## src/rtl/intersection_scheduler.sv

```systemverilog
// Ray/triangle intersection job scheduler.
// Accepts one ray job, streams the job's triangles from memory into a pipelined
// intersection unit at one per cycle, tracks the closest hit as in-order results
// return, and presents the closest hit until the consumer takes it.
module intersection_scheduler #(
    parameter int                 IDX_W = 16,
    parameter logic signed [31:0] MAX_T = 32'sh7FFFFFFF
) (
    input  logic                    i_clk,
    input  logic                    i_rstn,
    input  logic                    i_req_valid,
    output logic                    o_req_ready,
    input  logic signed [31:0]      i_ray [0:1][0:2],
    input  logic [IDX_W-1:0]        i_tri_base,
    input  logic [IDX_W-1:0]        i_tri_count,
    output logic [IDX_W-1:0]        o_tri_addr,
    output logic                    o_tri_rd,
    input  logic signed [31:0]      i_tri_data [0:2][0:2],
    output logic                    o_int_en,
    output logic signed [31:0]      o_int_tri [0:2][0:2],
    output logic signed [31:0]      o_int_ray [0:1][0:2],
    input  logic                    i_int_valid,
    input  logic                    i_int_result,
    input  logic signed [31:0]      i_int_t,
    output logic                    o_res_valid,
    input  logic                    i_res_ready,
    output logic                    o_hit,
    output logic [IDX_W-1:0]        o_hit_idx,
    output logic signed [31:0]      o_hit_t
);

    typedef enum logic [1:0] {IDLE, ISSUE, DRAIN, DONE} state_t;

    state_t                 state_reg, state_next;
    logic [IDX_W-1:0]       base_reg;
    logic [IDX_W-1:0]       count_reg;
    logic [IDX_W-1:0]       issue_cnt_reg;
    logic [IDX_W-1:0]       ret_cnt_reg;
    logic [IDX_W-1:0]       ret_cnt_next;
    logic                   best_hit_reg;
    logic [IDX_W-1:0]       best_idx_reg;
    logic signed [31:0]     best_t_reg;
    logic                   int_en_reg;
    logic signed [31:0]     ray_reg [0:1][0:2];
    logic                   accept;
    logic                   ret_fire;

    // A job is taken only while idle; results count only while the job is in flight.
    assign accept       = (state_reg == IDLE) && i_req_valid;
    assign ret_fire     = i_int_valid && ((state_reg == ISSUE) || (state_reg == DRAIN));
    assign ret_cnt_next = ret_fire ? ret_cnt_reg + IDX_W'(1) : ret_cnt_reg;

    // Next-state and per-state strobes.
    always_comb begin
        state_next  = state_reg;
        o_req_ready = 1'b0;
        o_tri_rd    = 1'b0;
        o_res_valid = 1'b0;
        case (state_reg)
            IDLE: begin
                o_req_ready = 1'b1;
                if (i_req_valid)
                    state_next = (i_tri_count == '0) ? DONE : ISSUE;
            end
            ISSUE: begin
                o_tri_rd = 1'b1;
                if (issue_cnt_reg == count_reg - IDX_W'(1))
                    state_next = DRAIN;
            end
            DRAIN: begin
                // Counts the return arriving this very cycle.
                if (ret_cnt_next == count_reg)
                    state_next = DONE;
            end
            DONE: begin
                o_res_valid = 1'b1;
                if (i_res_ready)
                    state_next = IDLE;
            end
            default: state_next = IDLE;
        endcase
    end

    // State, counters, job latches and closest-hit tracking.
    always_ff @(posedge i_clk or negedge i_rstn) begin
        if (!i_rstn) begin
            state_reg     <= IDLE;
            base_reg      <= '0;
            count_reg     <= '0;
            issue_cnt_reg <= '0;
            ret_cnt_reg   <= '0;
            best_hit_reg  <= 1'b0;
            best_idx_reg  <= '0;
            best_t_reg    <= MAX_T;
            int_en_reg    <= 1'b0;
            for (int r = 0; r < 2; r++)
                for (int c = 0; c < 3; c++)
                    ray_reg[r][c] <= '0;
        end else begin
            state_reg  <= state_next;
            // Memory data lands one cycle after the read, so the issue strobe trails it.
            int_en_reg <= o_tri_rd;
            if (accept) begin
                base_reg      <= i_tri_base;
                count_reg     <= i_tri_count;
                issue_cnt_reg <= '0;
                ret_cnt_reg   <= '0;
                best_hit_reg  <= 1'b0;
                best_idx_reg  <= '0;
                best_t_reg    <= MAX_T;
                ray_reg       <= i_ray;
            end else begin
                if (o_tri_rd)
                    issue_cnt_reg <= issue_cnt_reg + IDX_W'(1);
                if (ret_fire) begin
                    ret_cnt_reg <= ret_cnt_next;
                    // Strict compare: an equal t later in the list never displaces an earlier one.
                    if (i_int_result && (i_int_t < best_t_reg)) begin
                        best_hit_reg <= 1'b1;
                        best_idx_reg <= ret_cnt_reg;
                        best_t_reg   <= i_int_t;
                    end
                end
            end
        end
    end

    // Operands are forced to zero whenever no issue is taking place.
    generate
        for (genvar gi = 0; gi < 3; gi++) begin : g_vert
            for (genvar gj = 0; gj < 3; gj++) begin : g_comp
                assign o_int_tri[gi][gj] = int_en_reg ? i_tri_data[gi][gj] : 32'sd0;
            end
        end
    endgenerate

    assign o_tri_addr = base_reg + issue_cnt_reg;
    assign o_int_en   = int_en_reg;
    assign o_int_ray  = ray_reg;
    assign o_hit      = best_hit_reg;
    assign o_hit_idx  = best_idx_reg;
    assign o_hit_t    = best_t_reg;

endmodule

```

## config.mk

```make
export PLATFORM = ihp-sg13g2
export DESIGN_NAME = intersection_scheduler
export DESIGN_NICKNAME = d
export VERILOG_FILES = /design/src/rtl/intersection_scheduler.sv
export SDC_FILE = /design/constraint.sdc
export NUM_CORES = 1
export LEC_CHECK = 0
export ABC_AREA = 1
export BUFFER_PORTS_ARGS = -buffer_cell sg13g2_buf_2
export CORE_AREA = 20 20 355 358
export CTS_CLUSTER_DIAMETER = 50
export CTS_CLUSTER_SIZE = 8
export DETAILED_ROUTE_END_ITERATION = 10
export DIE_AREA = 0 0 375 378
export GPL_ROUTABILITY_DRIVEN = 0
export PLACE_DENSITY = 0.53
export SETUP_SLACK_MARGIN = 0.02
export SLEW_MARGIN = 0
export SYNTH_ARGS = -nofsm -noshare
export SYNTH_HDL_FRONTEND = slang
export SYNTH_SLANG_ARGS = --single-unit
```

## constraint.sdc

```tcl
create_clock -name i_clk -period 3.8 [get_ports i_clk]
set_clock_uncertainty 0.2 [all_clocks]
set_input_delay 0.19 -clock i_clk [delete_from_list [all_inputs] [get_ports i_clk]]
set_output_delay 0.19 -clock i_clk [all_outputs]
set_load 0.02 [all_outputs]
```

==> out/summary.txt, run 1 <==
R2R depth: 15
Status: finished with violations
Synth cell types: 30
Final worst-path cycle share: 0.769
GRT Total Usage: 0.121
Worst R2R Setup Slack: 0.88 ns
Routed Wire Length: 137000 µm
Via-to-Cell Ratio: 5.45
Launch point of the critical path: i_int_valid
PostCTS Resize Cnt: 0
Area delta synth->final: 63.0%
Grt ovf: 0
ANT nets after route: 0
Setup Viol. Count Final: 0
Reg2reg start: state_reg[1]
Cells after synthesis: 1948
Clock Root Buffer: buf_16
Final TNS setup: 0 ns
Worst min-delay path class: register to register
Largest net degree at the start of global routing: 17
RR Endpoint: state_reg[0]
Mapped Avg Cell Area: 15.2 µm²
Max cap viols: 0
VDD IR max: 0.00659 V
N_taps: 0
Vias in the first global route: 19059
Clock Latency Late Sink: 0.31 ns
Post-CTS Setup Bufs: 0
DRC viols: 0
Inserted Clock Buffers: 74
Mapped Area: 29700 µm²
1st-pass router iterations: 5
Critical path peak fanout: 5
Clock Sink Count: 308
Unrepaired setup endpoints after global routing: false
Antenna cells: 0
Worst Setup EP: state_reg[0]
Max-fanout violation count: 1
Register area share after synthesis: 0.509
Io pins: 1099
Clock tree buffer depth: 3
Initial antenna violation count: 6
Nets: 3987
Slew @ Worst Pin: 0.362 ns
Worst-path clk slew: 0.02 ns
Failing checks: fanout limit
Hold-fix buffers at CTS: 261
Syn nets: 2498
Final hold violations: 0
Chip Height: 378 µm
Post-Layout Inst Area: 48400 µm²
Hpwl dp: 118000 µm
Highest Clock Rate: 0.342 GHz
CP Launch Type: input pin
CTS tree: built
I/O Buffers: 1098
Critical Path Sink Type: register
Drt wl/cell: 39.3 µm
Setup Crit Path Kind: input pin to register
H-tree depth: 4
Layout cell share with drive strength beyond 1: 0.351
Synth Warn #: 1
Cell Pwr Density: 372 nW/µm²
Die width: 375 µm
Max reg flops: 192
1st-iter DRT viols: 1433
Tmin final: 2.92 ns
Critical Path AT: 2.92 ns
Power Total: 18000 µW
Fin. max-slew vios: 0
Synth Register Bits: 308
Initial core utilization: 0.267
Placed cell area: 39900 µm²
Vias: 18943
Core ar.: 111000 µm²
First-pass GRT wire length: 182000 µm
Relative slew slack: 0.855
CP Data Required Time: 3.79 ns
Leak: 4.34 µW
Std cell rows: 88
Die ar.: 142000 µm²
[stage by stage]
step	worst slack (ns)	util	hold slack [ns]	cells
after floorplan	1.65	-	0.0701	1948
after global placement	1.19	0.359	0.0806	3100
after detailed placement	1.14	0.359	0.0831	3100
after CTS	0.864	0.435	0.0868	3477
after global routing	0.569	0.435	0.0510	3477
final	0.879	0.435	0.0880	3477
[cell usage after synthesis]
| master | n | area, µm² |
|---|---|---|
| a21oi_1 | 35 | 318 |
| buf_16 | 2 | 90.7 |
| nand2b_1 | 21 | 191 |
| o21ai_1 | 31 | 281 |
| buf_1 | 108 | 784 |
| nand2_2 | 4 | 43.5 |
| a21oi_2 | 1 | 14.5 |
| xnor2_1 | 43 | 624 |
| nor2b_1 | 11 | 99.8 |
| nor4_1 | 8 | 87.1 |
| nor3_1 | 19 | 172 |
| nand2_1 | 468 | 3400 |
| buf_4 | 3 | 43.5 |
| a21o_1 | 2 | 25.4 |
| and3_1 | 1 | 12.7 |
| mux2_1 | 207 | 3760 |
| a22oi_1 | 6 | 65.1 |
| nand3_1 | 126 | 1140 |
| nor3_2 | 3 | 49.0 |
| nand3b_1 | 3 | 38.1 |
| nor2_2 | 3 | 32.7 |
| nor2_1 | 89 | 646 |
| buf_2 | 5 | 45.4 |
| and2_1 | 3 | 27.2 |
| nand2b_2 | 1 | 14.5 |
| xor2_1 | 14 | 203 |
| nand4_1 | 13 | 142 |
| nor2b_2 | 1 | 12.7 |
| dfrbpq_1 | 308 | 15100 |
| inv_1 | 409 | 2230 |
[critical path: stages]
cell	delay, ns
dlygate4sd3_1	0.37
buf_2	0.10
inv_1	0.05
nor3_2	0.11
nand4_1	0.22
nor3_2	0.17
nand4_1	0.24
nor3_2	0.14
nand3_1	0.25
nor2b_2	0.15
xnor2_1	0.15
xor2_1	0.13
nand3_1	0.13
nand2_2	0.06
nand3_1	0.07
nand2_1	0.04
dlygate4sd3_1	0.36
[cell families (layout without fill, tap and decap cells)]
| group | after synthesis | after routing | share of synthesized area |
|---|---|---|---|
| AO/OA/AOI/OAI | 75 | 75 | 0.0237 |
| multiplexers | 207 | 207 | 0.127 |
| buffers and inverters | 527 | 2056 | 0.107 |
| flip-flops | 308 | 308 | 0.509 |
| XOR/XNOR | 57 | 57 | 0.0279 |
| AND/OR/NAND/NOR | 774 | 774 | 0.206 |
[per-layer routing]
layer   global-route usage  vias up  routed length [µm]
Metal5            0.000286        -                 185
Metal4              0.0240       36               11100
Metal3               0.186      657               59200
Metal2               0.286     9054               66400
Metal1                   -     9196                   -
[power breakdown]
part,switching [µW],total [µW],internal [µW]
logic,3810,6440,2630
clock network,1320,4730,3400
registers,561,6810,6250
total,5700,18000,12300
[worst min-delay path by stage]
| stage | endpoint | start | slack [ns] | cells after the start |
|---|---|---|---|---|
| 6_report | o_hit_idx[6] | o_hit_idx[6] | 0.09 | 2 |
| 5_1_grt | o_int_ray[129] | i_rstn | 0.05 | 2 |
| 4_1_cts | o_int_ray[129] | i_rstn | 0.09 | 2 |
| 3_5_place_dp | o_hit_t[11] | o_hit_t[11] | 0.08 | 2 |
| 3_3_place_gp | o_hit_t[19] | o_hit_t[19] | 0.08 | 2 |
| 2_1_floorplan | o_hit_t[11] | o_hit_t[11] | 0.07 | 2 |
[cells in the final DEF (no fill, tap or decap), types with 19 or more instances in the layout]
cell and count:
a21oi_1 35, nand2_1 468, nand3_1 126, mux2_1 207
dlygate4sd3_1 261, nand2b_1 21, buf_2 1099, nor3_1 19
o21ai_1 31, xnor2_1 43, inv_1 419, nor2_1 89
buf_16 84, dfrbpq_1 308, buf_1 170
[layout make-up]
class	count	area (µm²)
multi-input cells	1113	11400
fillers	6807	62900
repair buffers	1531	15500
clock buffers	93	4020
flip-flops and latches	308	15100
clock inverters	23	167
inverters	409	2230
Power figures use the tool's default switching activity.
==> run 2: changes to the inputs <==
- clock period: 3.8 -> 2.7 ns (I/O delays scaled with it)
==> run 2 against run 1 <==
The flow still finishes with violations (fanout limit). Final cell count rose by 0.37%. Via count shrank 1.6%. Largest power group unchanged. Flip-flop and latch count unchanged. Register-to-register slack lost 0.64 ns. Total power up 41%. Hold slack improved by 0.0021 ns. Die area stayed put. Count of clock-buffer cells in the layout is 1 lower. Critical path depth is 2 lower. Sequential power rose by 41%.
==> out/summary.txt, run 2 (synthesis gave the netlist of run 1 again) <==
Fin. max-slew vios: 0 (unchanged)
DRC viols: 0 (unchanged)
Vias in the first global route: 18874 (-0.97%)
Tmin final: 2.46 ns
Clock Latency Late Sink: 0.32 ns (about the same)
Io pins: 1099 (unchanged)
Highest Clock Rate: 0.407 GHz
Initial core utilization: 0.267 (unchanged)
Critical Path Sink Type: register
Max-fanout violation count: 1 (unchanged)
Die width: 375 µm (unchanged)
VDD IR max: 0.0383 V (+480%)
Std cell rows: 88 (unchanged)
Worst-path clk slew: 0.02 ns (about the same)
Failing checks: fanout limit
CP Launch Type: register
Core ar.: 111000 µm² (unchanged)
Unrepaired setup endpoints after global routing: false
Final worst-path cycle share: 0.911
GRT Metal4 Usage: 0.0297 (+0.00571)
GR peak layer: Metal2
Layout cell share with drive strength beyond 1: 0.355 (+0.00455)
CTS tree: built
H-tree depth: 4 (unchanged)
Vias: 18635 (-1.6%)
NetSw: 8050 µW (+41%)
Sequential power share: 0.378 (about the same)
First-pass GRT wire length: 182000 µm (about the same)
Comb power frac: 0.358 (about the same)
1st-iter DRT viols: 1115 (-22%)
Area delta synth->final: 63.6%
Grt Metal2 use: 0.281 (-0.00482)
Register cell area after layout: 15100 µm² (about the same)
Setup Viol. Count Final: 0 (unchanged)
Leak: 4.32 µW (-0.33%)
Max cap viols: 0 (unchanged)
Worst min-delay path class: register to register
Clock Root Buffer: buf_16
Critical Path AT: 2.46 ns (-0.46 ns)
Grt ovf: 0 (unchanged)
Final hold violations: 0 (unchanged)
Chip Height: 378 µm (unchanged)
ANT nets after route: 0 (unchanged)
Switching Share: 0.317 (about the same)
Final TNS setup: 0 ns (unchanged)
Max reg flops: 192 (unchanged)
Die ar.: 142000 µm² (unchanged)
Pint: 17400 µW (+41%)
Routed length on Metal4: 11500 µm (+4.2%)
Area of the multi-input gates: 11400 µm² (about the same)
Clock tree buffer depth: 3 (unchanged)
Cell Pwr Density: 523 nW/µm² (+41%)
GRT Total Usage: 0.122 (+0.000705)
CP Data Required Time: 2.70 ns (-1.09 ns)
Metal3 WL: 58700 µm (-0.70%)
Clock Sink Count: 308 (unchanged)
N_taps: 0 (unchanged)
Clock Power Share: 0.264 (about the same)
Metal2 WL: 66200 µm (-0.35%)
Setup Crit Path Kind: register to register
Hpwl dp: 119000 µm (+0.11%)
Nets: 3996 (+0.23%)
I/O Buffers: 1098 (unchanged)
Post-CTS Setup Bufs: 0 (unchanged)
Inserted Clock Buffers: 75 (+1.4%)
Critical path peak fanout: 6 (+1)
Worst hold margin: 0.0901 ns (+0.00213 ns)
Pre-CTS setup slack: 0.278 ns (-0.860 ns)
Post-layout worst setup margin: 0.241 ns (-0.637 ns)
Via-to-Cell Ratio: 5.34 (-2.0%)
Initial antenna violation count: 5 (-1)
Largest net degree at the start of global routing: 17 (unchanged)
Most common cell after layout, fill and taps aside: buf_2
Routed Wire Length: 137000 µm (+0.20%)
Placed cell area: 40000 µm² (+0.25%)
Commonest cells after routing, fill and taps aside: buf_2 (1109), nand2_1 (468), inv_1 (416)
GR Util Metal3: 0.186 (+0.000306)
1st-pass router iterations: 4 (-1)
Post-Layout Inst Area: 48600 µm² (+0.37%)
Slew @ Worst Pin: 0.288 ns (-0.0742 ns)
Fill count: 6808 (+0.015%)
Drt wl/cell: 39.3 µm (-0.17%)
Status: finished with violations
Relative slew slack: 0.885 (+0.0296)
-- run 2: layout make-up --
class / instances / share of cell area
Sequential cell: 308 / 0.311
Antenna cell: 4 / 0.000448
Clock inverter: 25 / 0.00377
Multi-Input combinational cell: 1113 / 0.235
Clock buffer: 92 / 0.0837
Timing Repair Buffer: 1539 / 0.321
Inverter: 409 / 0.0458
-- run 2: critical path: stages (launching register included) --
cell      delay [ns]
dfrbpq_1        0.24
xnor2_1         0.14
nor3_2          0.11
nand4_1         0.16
nor3_2          0.15
nand4_1         0.21
nor3_2          0.14
nand3_1         0.25
nor2b_2         0.15
xnor2_1         0.14
xor2_1          0.13
nand3_1         0.13
nand2_2         0.06
nand2_1         0.07
nand2_2         0.04
nand2_2         0.04
-- run 2: worst paths after layout --
kind	startpoint	endpoint	slack (ns)	cells after the start
worst max-delay path	state_reg[1]	state_reg[1]	0.24	15
max in group asynchronous	i_rstn	o_int_ray[39]	1.25	5
min in group asynchronous	i_rstn	o_int_ray[167]	0.27	2
worst max register to register	state_reg[1]	state_reg[1]	0.24	15
worst min-delay path	o_hit_t[19]	o_hit_t[19]	0.09	2
worst min register to register	o_hit_t[19]	o_hit_t[19]	0.09	2
-- run 2: timing repair --
action                                  in CTS  in global routing
hold endpoints to repair                   271                  0
endpoints found under the setup margin       0                  2
hold buffers                               260                  0
gates resized for setup                      0                  4
-- run 2: power by group through the flow --
stage	Combinational [µW]	Sequential [µW]	Clock, µW
floorplan	4000	10200	0
global placement	8780	9620	0
detailed placement	8780	9620	0
CTS	9050	9600	6770
global route	9690	9780	6990
finish	9100	9600	6720
-- run 2: per-layer routing --
layer,share of wire,vias up
Metal5,0.0047,-
Metal4,0.084,50
Metal3,0.43,567
Metal2,0.48,8789
Metal1,-,9229
-- run 2: metrics by stage --
stage	total power (µW)	cells	utilization
6_report	25400	3490	0.436
5_1_grt	26500	3490	0.436
4_1_cts	25400	3486	0.436
3_5_place_dp	18400	3109	0.360
3_3_place_gp	18400	3109	0.360
2_1_floorplan	14200	1948	-
==> run 3: changes to the inputs <==
- clock period: 2.7 -> 2.8 ns (I/O delays scaled with it)
==> run 3 against run 2 <==
The run still ends with fanout limit unresolved. Final cell count grew 0.49%. Die area is the same. Wire length grew 0.45%. Hold slack gained 0.0033 ns. Utilization grew 0.27 points. Critical path type unchanged. Critical endpoint unchanged.
==> out/summary.txt, run 3 (synthesis gave the netlist of run 1 again) <==
Status: finished with violations
Failing checks: fanout limit
Critical Path AT: 2.53 ns (+0.07 ns)
Critical Path Sink Type: register
Post-Layout Inst Area: 48900 µm² (+0.62%)
1st-pass router iterations: 5 (+1)
Fill count: 6746 (-0.91%)
I/O Buffers: 1098 (unchanged)
Core ar.: 111000 µm² (unchanged)
Routed Wire Length: 138000 µm (+0.45%)
CP Data Required Time: 2.79 ns (+0.09 ns)
Vias: 19079 (+2.4%)
Hpwl dp: 118000 µm (-0.21%)
Drt wl/cell: 39.3 µm (about the same)
Critical path peak fanout: 6 (unchanged)
Most common cell after layout, fill and taps aside: buf_2
Leak: 4.31 µW (-0.26%)
Unrepaired setup endpoints after global routing: false
Slew @ Worst Pin: 0.264 ns (-0.0241 ns)
Relative slew slack: 0.895 (+0.00961)
Clock Root Buffer: buf_16
Grt Metal2 use: 0.287 (+0.00601)
VDD IR max: 0.0191 V (-50%)
Max reg flops: 192 (unchanged)
Inserted Clock Buffers: 74 (-1.3%)
Cell Pwr Density: 504 nW/µm² (-3.7%)
CTS tree: built
Final TNS setup: 0 ns (unchanged)
Setup Viol. Count Final: 0 (unchanged)
H-tree depth: 4 (unchanged)
CP cell instances: xnor2_1 -> nor3_2 -> nand4_1 -> nor3_2 -> nand4_1 -> nor3_2 -> nand3_1 -> buf_4 -> nor2b_2 -> xnor2_1 -> xor2_1 -> nand3_1 -> nand2_2 -> nand3_1 -> nand2_2
Layout cell share with drive strength beyond 1: 0.350 (-0.00516)
Io pins: 1099 (unchanged)
Setup Crit Path Kind: register to register
Final worst-path cycle share: 0.905 (-0.00604)
DRC viols: 0 (unchanged)
Area delta synth->final: 64.7%
CP Launch Type: register
Crit-path slowest cell: dfrbpq_1
Pre-CTS setup slack: 0.219 ns (-0.0594 ns)
Initial antenna violation count: 6 (+1)
Clock Power Share: 0.267 (+0.003)
Max-fanout violation count: 1 (unchanged)
Highest Clock Rate: 0.395 GHz (-2.9%)
Initial core utilization: 0.267 (unchanged)
GRT Metal4 Usage: 0.0227 (-0.00699)
Nets: 4014 (+0.45%)
Pint: 16800 µW (-3.1%)
Crit path largest cell delay: 0.25 ns (about the same)
Grt ovf: 0 (unchanged)
Die width: 375 µm (unchanged)
NetSw: 7800 µW (-3.1%)
Chip Height: 378 µm (unchanged)
Vias in the first global route: 19009 (+0.72%)
Clock Latency Late Sink: 0.32 ns (about the same)
Clock Sink Count: 308 (unchanged)
Die ar.: 142000 µm² (unchanged)
Fin. max-slew vios: 0 (unchanged)
Via-to-Cell Ratio: 5.44 (+1.9%)
Post-layout worst setup margin: 0.267 ns (+0.0258 ns)
Max cap viols: 0 (unchanged)
GR peak layer: Metal2
GR Util Metal3: 0.188 (+0.00223)
1st-iter DRT viols: 1321 (+18%)
Clock tree buffer depth: 3 (unchanged)
First-pass GRT wire length: 183000 µm (+0.48%)
Final hold violations: 0 (unchanged)
GRT Total Usage: 0.122 (about the same)
ANT nets after route: 0 (unchanged)
Switching Share: 0.317 (about the same)
Commonest cells after routing, fill and taps aside: buf_2 (1101), nand2_1 (468), inv_1 (419)
Tmin final: 2.53 ns (+0.0742 ns)
Comb power frac: 0.357 (about the same)
N_taps: 0 (unchanged)
Worst R2R Setup Slack: 0.27 ns (+0.03 ns)
Largest net degree at the start of global routing: 17 (unchanged)
Worst-path clk slew: 0.02 ns (about the same)
Std cell rows: 88 (unchanged)
Placed cell area: 40000 µm² (unchanged)
Worst min-delay path class: register to register
Worst hold margin: 0.0934 ns (+0.00329 ns)
Sequential power share: 0.377 (about the same)
run 3: cell types whose count changed in the layout (fill, tap and decap cells not counted):
cell,delta
antennanp,-3
dfrbpq_2,-1
buf_2,-8
dfrbpq_1,+1
a21oi_2,-2
inv_2,-4
a21oi_1,+2
buf_16,+1
buf_1,+10
dlygate4sd3_1,+15
buf_8,+1
buf_4,+2
inv_1,+3
run 3: through the flow:
stage	cells	total power, µW	util
floorplan	1948	13700	-
global placement	3111	17700	0.360
detailed placement	3111	17700	0.360
CTS	3493	24600	0.437
global route	3507	25600	0.439
finish	3507	24600	0.439
run 3: critical path: cells and delay by family, from the launching register on:
family                 cells  cell delay (ns)
XOR/XNOR                   3             0.42
buffers and inverters      1             0.11
flip-flops                 1             0.25
AND/OR/NAND/NOR           11             1.43
run 3: per-layer routing:
layer / wire length [µm] / vias up
Metal4: 11000 / 30
Metal5: 339 / -
Metal2: 67000 / 9139
Metal1: - / 9250
Metal3: 59400 / 660
run 3: layout make-up:
class / instances / area (µm²) / share of cell area
repair buffers: 1558 / 15800 / 0.324
flip-flops and latches: 308 / 15100 / 0.309
multi-input cells: 1113 / 11400 / 0.233
clock buffers: 94 / 4130 / 0.0846
inverters: 409 / 2230 / 0.0456
clock inverters: 24 / 171 / 0.00349
diodes: 1 / 5.44 / 0.000111
run 3: power by group through the flow:
stage | combinational, µW | sequential, µW | clock, µW
6_report | 8790 | 9270 | 6570
5_1_grt | 9360 | 9430 | 6840
4_1_cts | 8710 | 9260 | 6620
3_5_place_dp | 8460 | 9270 | 0
3_3_place_gp | 8470 | 9270 | 0
2_1_floorplan | 3860 | 9830 | 0
run 3: timing repair:
item                                    CTS  global route
resized for setup                         0             1
endpoints found under the setup margin    0             4
hold endpoints to repair                261            13
setup buffers                             0             2
hold buffers                            264            11
run 3: path summary, 6_finish.rpt:
| kind | end | depth (start not counted) | startpoint |
|---|---|---|---|
| min in group asynchronous | o_int_ray[17] | 3 | i_rstn |
| worst max register to register | state_reg[1] | 15 | state_reg[1] |
| max in group asynchronous | o_int_ray[108] | 5 | i_rstn |
| worst min-delay path | o_hit_idx[8] | 2 | o_hit_idx[8] |
| worst min register to register | o_hit_idx[8] | 2 | o_hit_idx[8] |
| worst max-delay path | state_reg[1] | 15 | state_reg[1] |
